## src/rtl/desplazador_serial.sv

```systemverilog
// rtl/desplazador_serial.sv - sequential rotate/shift unit, one bit position per clock
// Operand, amount and mode are captured on accept; Resultado only changes on completion.
module desplazador_serial #(
  parameter int ANCHO     = 8,
  parameter int ANCHO_CNT = $clog2(ANCHO)
) (
  input  logic                 Reloj,
  input  logic                 Reset_n,
  input  logic                 Inicio,
  input  logic [ANCHO-1:0]     Palabra,
  input  logic [ANCHO_CNT-1:0] Cantidad,
  input  logic [1:0]           Modo,
  output logic                 Listo,
  output logic [ANCHO-1:0]     Resultado,
  output logic                 Valido
);

  if (ANCHO < 4 || ANCHO > 64 || (ANCHO & (ANCHO - 1)) != 0) begin : g_bad_ancho
    $error("desplazador_serial: ANCHO must be a power of two in 4..64");
  end

  typedef enum logic [1:0] {
    REPOSO   = 2'd0,
    DESPLAZA = 2'd1,
    FIN      = 2'd2
  } estado_t;

  estado_t                state_q, state_d;
  logic [ANCHO-1:0]       word_q, word_d;
  logic [ANCHO-1:0]       result_q, result_d;
  logic [ANCHO_CNT-1:0]   cnt_q, cnt_d;
  logic [1:0]             modo_q, modo_d;
  logic                   valido_q, valido_d;
  logic [ANCHO-1:0]       step;

  // Single-bit move selected by the captured mode
  always_comb begin
    step = word_q;
    case (modo_q)
      2'b00:   step = {word_q[ANCHO-2:0], word_q[ANCHO-1]};
      2'b01:   step = {word_q[0], word_q[ANCHO-1:1]};
      2'b10:   step = {1'b0, word_q[ANCHO-1:1]};
      default: step = {word_q[ANCHO-1], word_q[ANCHO-1:1]};
    endcase
  end

  always_ff @(posedge Reloj or negedge Reset_n) begin
    if (!Reset_n) begin
      state_q  <= REPOSO;
      word_q   <= '0;
      result_q <= '0;
      cnt_q    <= '0;
      modo_q   <= 2'b00;
      valido_q <= 1'b0;
    end else begin
      state_q  <= state_d;
      word_q   <= word_d;
      result_q <= result_d;
      cnt_q    <= cnt_d;
      modo_q   <= modo_d;
      valido_q <= valido_d;
    end
  end

  always_comb begin
    state_d  = state_q;
    word_d   = word_q;
    result_d = result_q;
    cnt_d    = cnt_q;
    modo_d   = modo_q;
    valido_d = 1'b0;
    case (state_q)
      REPOSO: begin
        if (Inicio) begin
          word_d  = Palabra;
          cnt_d   = Cantidad;
          modo_d  = Modo;
          state_d = DESPLAZA;
        end
      end
      DESPLAZA: begin
        if (cnt_q == '0) begin
          result_d = word_q;
          valido_d = 1'b1;
          state_d  = FIN;
        end else begin
          word_d = step;
          cnt_d  = cnt_q - ANCHO_CNT'(1);
        end
      end
      FIN: begin
        state_d = REPOSO;
      end
      default: begin
        state_d = REPOSO;
      end
    endcase
  end

  always_comb begin
    Listo     = (state_q == REPOSO);
    Valido    = valido_q;
    Resultado = result_q;
  end

endmodule

```

## config.mk

```make
export PLATFORM = ihp-sg13g2
export DESIGN_NAME = desplazador_serial
export DESIGN_NICKNAME = d
export VERILOG_FILES = /design/src/rtl/desplazador_serial.sv
export SDC_FILE = /design/constraint.sdc
export NUM_CORES = 1
export LEC_CHECK = 0
export BUFFER_PORTS_ARGS = -buffer_cell sg13g2_buf_4
export CAP_MARGIN = 20
export CORE_UTILIZATION = 50
export DETAILED_ROUTE_END_ITERATION = 8
export GPL_TIMING_DRIVEN = 0
export PLACE_DENSITY = 0.75
export SLEW_MARGIN = 5
export SYNTH_ARGS = -nofsm -noshare
export SYNTH_HDL_FRONTEND = slang
export SYNTH_SLANG_ARGS = --single-unit
```

## constraint.sdc

```tcl
create_clock -name Reloj -period 1.2 [get_ports Reloj]
set_input_delay 0.06 -clock Reloj [delete_from_list [all_inputs] [get_ports Reloj]]
set_output_delay 0.06 -clock Reloj [all_outputs]
set_load 0.01 [all_outputs]
```

==> flow_summary.toml, run 1 <==
[outcome]
status = "completed"

[clock_tree]
cts_max_path_buffers = 2
cts_buffers = 5
cts_sinks = 24
htree_levels = 2
clk_latency_ns = 0.19
cts_tree = "done"
cts_root_buffer = "buf_2"
path_clk_slew_ns = 0.07

[timing]
drv_fanout = 0
relSlewSlack_pct = 90.7
finClkSkew_ns = 0.00439
hold_violations = 0
worst_slew_pin_slew_ns = 0.233
fin_crit_ns = 1.12
slew_violations = 0
post-route-period-util_pct = 93.0
clock.fmax_mhz = 896
setup_viol = 0

[floorplanning]
initial_core_util_pct = 53.7
n_tap_cell = 0
die-area_sq_um = 9930
core_area_sq_um = 3890
die_width_microns = 99.6
die_height_microns = 99.6
io_pins = 26
num_rows = 16

[layout]
area_growth_syn_to_layout_pct = 23.4
layout_commonest_cell = "buf_4"
drive_above_1_share_pct = 26.2
fin_cells = 149
diodes = 0
num-fill-cells = 184
final_cell_mix = "buf_4 (25), dfrbpq_1 (24), o21ai_1 (20), mux2_1 (18), buf_2 (12)"
nets = 167

[drt]
post_drt_wl_per_cell_microns = 26.1
drc = 0
drt-total-wl_microns = 3880
drt_first_pass_iters = 4
final_antenna_net_count = 0
vias = 913
drt_iter0_drc = 78
vias_per_cell = 6.13

[setup_path]
critical_path_class = "reg2reg"
worstPathRequired_ns = 1.26
cp_max_fo = 8
start_kind = "flip-flop"
cp_top_family = "compound AO/OA/AOI/OAI gates"
cp-end-kind = "flip-flop"
worstPathCellList = "nor2b_1 -> a221oi_1 -> buf_2 -> buf_2 -> o21ai_1 -> o21ai_1"
arrival_ns = 1.18
crit_buf_inv = 2
cp_slowest_cell = "dfrbpq_1"
cp_slowest_stage_delay_ns = 0.25

[global_routing]
grtUsageTotal_pct = 5.88
gr-total-overflow = 0
grt_max_degree = 9
antenna_found_initial = 0
grt_pass1_vias = 951
grt_pass1_wl_microns = 6170

[placed_design]
dp_cells = 143
place.gp.congestion = 0.471
dp_hpwl_microns = 3040
port_buffers = 25

[synthesis]
synth-seq-cells = 24
ys_types = 19
ys_warn_count = 1
synth_nets = 125
synth_area_sq_um = 2090
synthCells = 109
syn_avg_cell_area_sq_um = 19.2
seq_area_frac_synth_pct = 56.3

[flow_run]
cap_violations = 0

[worst_hold_path]
holdCritPathClass = "in2reg"
==> stage by stage <==
stage               cell area [sq um]  setup WS (ns)  setup TNS (ns)  hold slack [ns]  util [%]
floorplan                        2090          0.317               0            0.157         -
global placement                 2450          0.214               0            0.255      63.0
detailed placement               2520         0.0355               0            0.262      64.7
CTS                              2560        0.00259               0           0.0480      65.9
global route                     2580       -0.00247        -0.00247           0.0274      66.2
finish                           2580         0.0839               0           0.0569      66.2
==> final cells by class <==
type | count | area, sq um | share of cell area (%)
timing repair buffer | 35 | 443 | 17.2
multi-input combinational | 74 | 838 | 32.5
buffer | 5 | 41.7 | 1.62
sequential | 24 | 1180 | 45.6
inverter | 6 | 32.7 | 1.27
clock buffer | 5 | 45.4 | 1.76
==> per-layer routing <==
layer   part of all wire [%]  GRT usage [%]  wire length [microns]
Metal2                    55           15.4                   2150
Metal3                    41           8.71                   1600
Metal4                   3.6          0.300                    139
Metal5                     0              0                      0
==> cells in the mapped netlist <==
cell      number  share of area [%]
a21o_1         3                1.8
a21oi_1        2               0.87
a221oi_1       1               0.70
a22oi_1        2                1.0
and2_1         1               0.43
buf_1          2               0.70
buf_2          3                1.3
dfrbpq_1      24                 56
inv_1          6                1.6
mux2_1        18                 16
nand2_1        3                1.0
nand2b_1       8                3.5
nand3b_1       1               0.61
nor2_1        11                3.8
nor2_2         1               0.52
nor2b_1        1               0.43
nor2b_2        1               0.61
o21ai_1       20                8.7
or2_1          1               0.43
==> logic make-up after synthesis <==
| group | share of synthesized area, % |
|---|---|
| AOI/OAI and AO/OA | 13.1 |
| and+or+nand+nor | 11.4 |
| DFF | 56.3 |
| muxes | 15.6 |
| buffers and inverters | 3.56 |
==> worst paths after layout <==
path | slack, ns | from | cells after the start | to
setup / recovery | 0.08 | state_q[0]$_DFFE_PN0P_ | 6 | cnt_q[0]$_DFFE_PN0P_
hold / removal | 0.06 | Modo[1] | 2 | modo_q[1]$_DFFE_PN0P_
setup reg to reg | 0.08 | state_q[0]$_DFFE_PN0P_ | 6 | cnt_q[0]$_DFFE_PN0P_
hold reg to reg | 0.33 | Resultado[0]$_DFFE_PN0P_ | 1 | Resultado[0]$_DFFE_PN0P_
max in group asynchronous | 0.70 | Reset_n | 3 | Resultado[1]$_DFFE_PN0P_
min in group asynchronous | 0.19 | Reset_n | 2 | state_q[0]$_DFFE_PN0P_
==> what timing repair did <==
item	4_1_cts	5_1_grt
setup endpoints to repair	1	15
setup buffers	0	1
hold endpoints to repair	0	0
hold buffers	0	0
resized for setup	1	3
pin swaps	0	1
==> state kept, by name, summed over array words and instances (netlist names) <==
signal / flops
Resultado: 8
word_q: 8
cnt_q: 3
modo_q: 2
state_q: 2
Valido: 1
Power of run 1 is not shown: default switching activity piles up to over one toggle a cycle in this logic, so the estimate is an artifact.
==> run 2, diff against run 1 <==
PLACE_DENSITY = 0.79   (was 0.75)
SLEW_MARGIN = 20   (was 5)
==> run 2 against run 1 <==
Effect of this change:
- clock-buffer cell count stayed put
- global-route usage is 0.30 points lower
- via count is 4.3% lower
- setup slack better by 0.018 ns
- sequential share of layout area is 0.064 points higher
- register-to-register slack better by 0.02 ns
- fmax is 1.6% higher
- flip-flop and latch count stayed put
- first-iteration DRC count is 5.1% lower
- non-clock buffer count stayed put
- critical path type unchanged
==> flow_summary.toml, run 2 (same netlist as run 1, synthesis figures left out) <==
[outcome]
status = "completed"

[drt]
route.metal3.wl_microns = 1600
drt_first_pass_iters = 4
top_layer_used = "Metal4"
wl_metal4_microns = 134
vias = 874
drt-total-wl_microns = 3650
metal2_length_microns = 1920
post_drt_wl_per_cell_microns = 24.5
drc = 0
final_antenna_net_count = 0
vias_per_cell = 5.87
drt_iter0_drc = 74

[power]
power.density_nw_per_um2 = 1410
p_leak_nw = 102
power.total_mw = 3.62
ir_drop_uv = 9240

[setup_path]
rrSetupSlack_ns = 0.10
arrival_ns = 1.18
start_kind = "flip-flop"
cp_top_family = "simple AND/OR/NAND/NOR gates"
critical_path_class = "reg2reg"
r2r-end = "Resultado[4]$_DFFE_PN0P_"
worstPathCellList = "nor2b_2 -> nand3b_1 -> buf_2 -> buf_1 -> mux2_1"
crit-reg2reg-launch = "state_q[0]$_DFFE_PN0P_"
worstPathRequired_ns = 1.28
cp-end-kind = "flip-flop"
cp_max_fo = 8
cp_slowest_cell = "dfrbpq_1"
cp_slowest_stage_delay_ns = 0.26
crit_buf_inv = 2
worstRegToRegCells = 5

[worst_hold_path]
hold_path_depth = 2
min_to = "modo_q[0]$_DFFE_PN0P_"
holdCritStartpoint = "Modo[0]"
holdCritPathClass = "in2reg"

[timing]
setup_viol = 0
finalSetupTns_ns = 0
rsz0062_at_grt = "no"
slew_violations = 0
clock.fmax_mhz = 911
worst_slew_pin_slew_ns = 0.231
post-route-period-util_pct = 91.5
finClkSkew_ns = 0.0167
fin_crit_ns = 1.10
drv_fanout = 0
relSlewSlack_pct = 90.8
hold_violations = 0

[floorplanning]
die_height_microns = 99.6
io_pins = 26
num_rows = 16
n_tap_cell = 0
die-area_sq_um = 9930
die_width_microns = 99.6
core_area_sq_um = 3890
initial_core_util_pct = 53.7

[placed_design]
port_buffers = 25
dp_hpwl_microns = 2840
dp_cells = 143
place.gp.congestion = 0.476

[clock_tree]
cts_max_path_buffers = 2
clk_latency_ns = 0.20
cts_buffers = 5
path_clk_slew_ns = 0.08
htree_levels = 2
hold_buffers = 0
cts_tree = "done"
cts_sinks = 24
cts_root_buffer = "buf_2"

[global_routing]
grt_pass1_vias = 943
gr-total-overflow = 0
grt_max_degree = 9
antenna_found_initial = 0
grtUsageTotal_pct = 5.58
grt_pass1_wl_microns = 5770

[layout]
area_growth_syn_to_layout_pct = 23.2
nets = 167
fin_cells = 149
final_cell_mix = "buf_4 (25), dfrbpq_1 (24), o21ai_1 (20), mux2_1 (18), nor2_1 (11)"
layout_commonest_cell = "buf_4"
drive_above_1_share_pct = 24.8
diodes = 0
num-fill-cells = 178

[flow_run]
cap_violations = 0
[run 2: cell types whose count changed in the layout (fill, tap and decap cells not counted)]
cell   delta
buf_2     -2
buf_1     +2
[run 2: layout make-up]
type                            count  area (sq um)  area share, %
Sequential cell                    24          1180           45.7
Multi-Input combinational cell     74           838           32.6
Timing Repair Buffer               35           439           17.1
Clock buffer                        5          45.4           1.76
Buffer                              5          41.7           1.62
Inverter                            6          32.7           1.27
[run 2: report_power, final]
group | switching [mW] | internal (mW)
registers | 0.216 | 1.67
clock network | 0.160 | 0.0836
logic | 0.649 | 0.840
total | 1.03 | 2.59
[run 2: per-stage QoR]
stage	util, %	hold slack, ns	worst slack (ns)	cell area, sq um
floorplan	-	0.157	0.317	2090
global placement	63.0	0.255	0.217	2450
global route	66.1	0.0187	0.00125	2570
finish	66.1	0.0496	0.102	2570
CTS	65.9	0.0481	0.0487	2560
detailed placement	64.7	0.265	0.0732	2520
[run 2: worst max-delay path by stage]
stage | end | cells past startpoint | slack [ns] | start
global placement | cnt_q[1]$_DFFE_PN0P_ | 5 | 0.22 | state_q[0]$_DFFE_PN0P_
finish | Resultado[4]$_DFFE_PN0P_ | 5 | 0.10 | state_q[0]$_DFFE_PN0P_
global route | Resultado[4]$_DFFE_PN0P_ | 5 | 0.001 | state_q[0]$_DFFE_PN0P_
detailed placement | cnt_q[1]$_DFFE_PN0P_ | 6 | 0.07 | state_q[0]$_DFFE_PN0P_
floorplan | cnt_q[1]$_DFFE_PN0P_ | 5 | 0.32 | state_q[0]$_DFFE_PN0P_
CTS | cnt_q[1]$_DFFE_PN0P_ | 6 | 0.05 | state_q[0]$_DFFE_PN0P_
[run 2: routing by layer]
layer	up-vias	GRT usage, %
Metal5	-	0
Metal4	0	0
Metal3	24	9.13
Metal2	375	13.7
Metal1	475	-
[run 2: repair_timing]
action | CTS | global route
setup endpoints to repair | 0 | 9
setup buffers | 0 | 1
resized for setup | 0 | 2
Note: power is estimated with default switching activity, not from simulation.
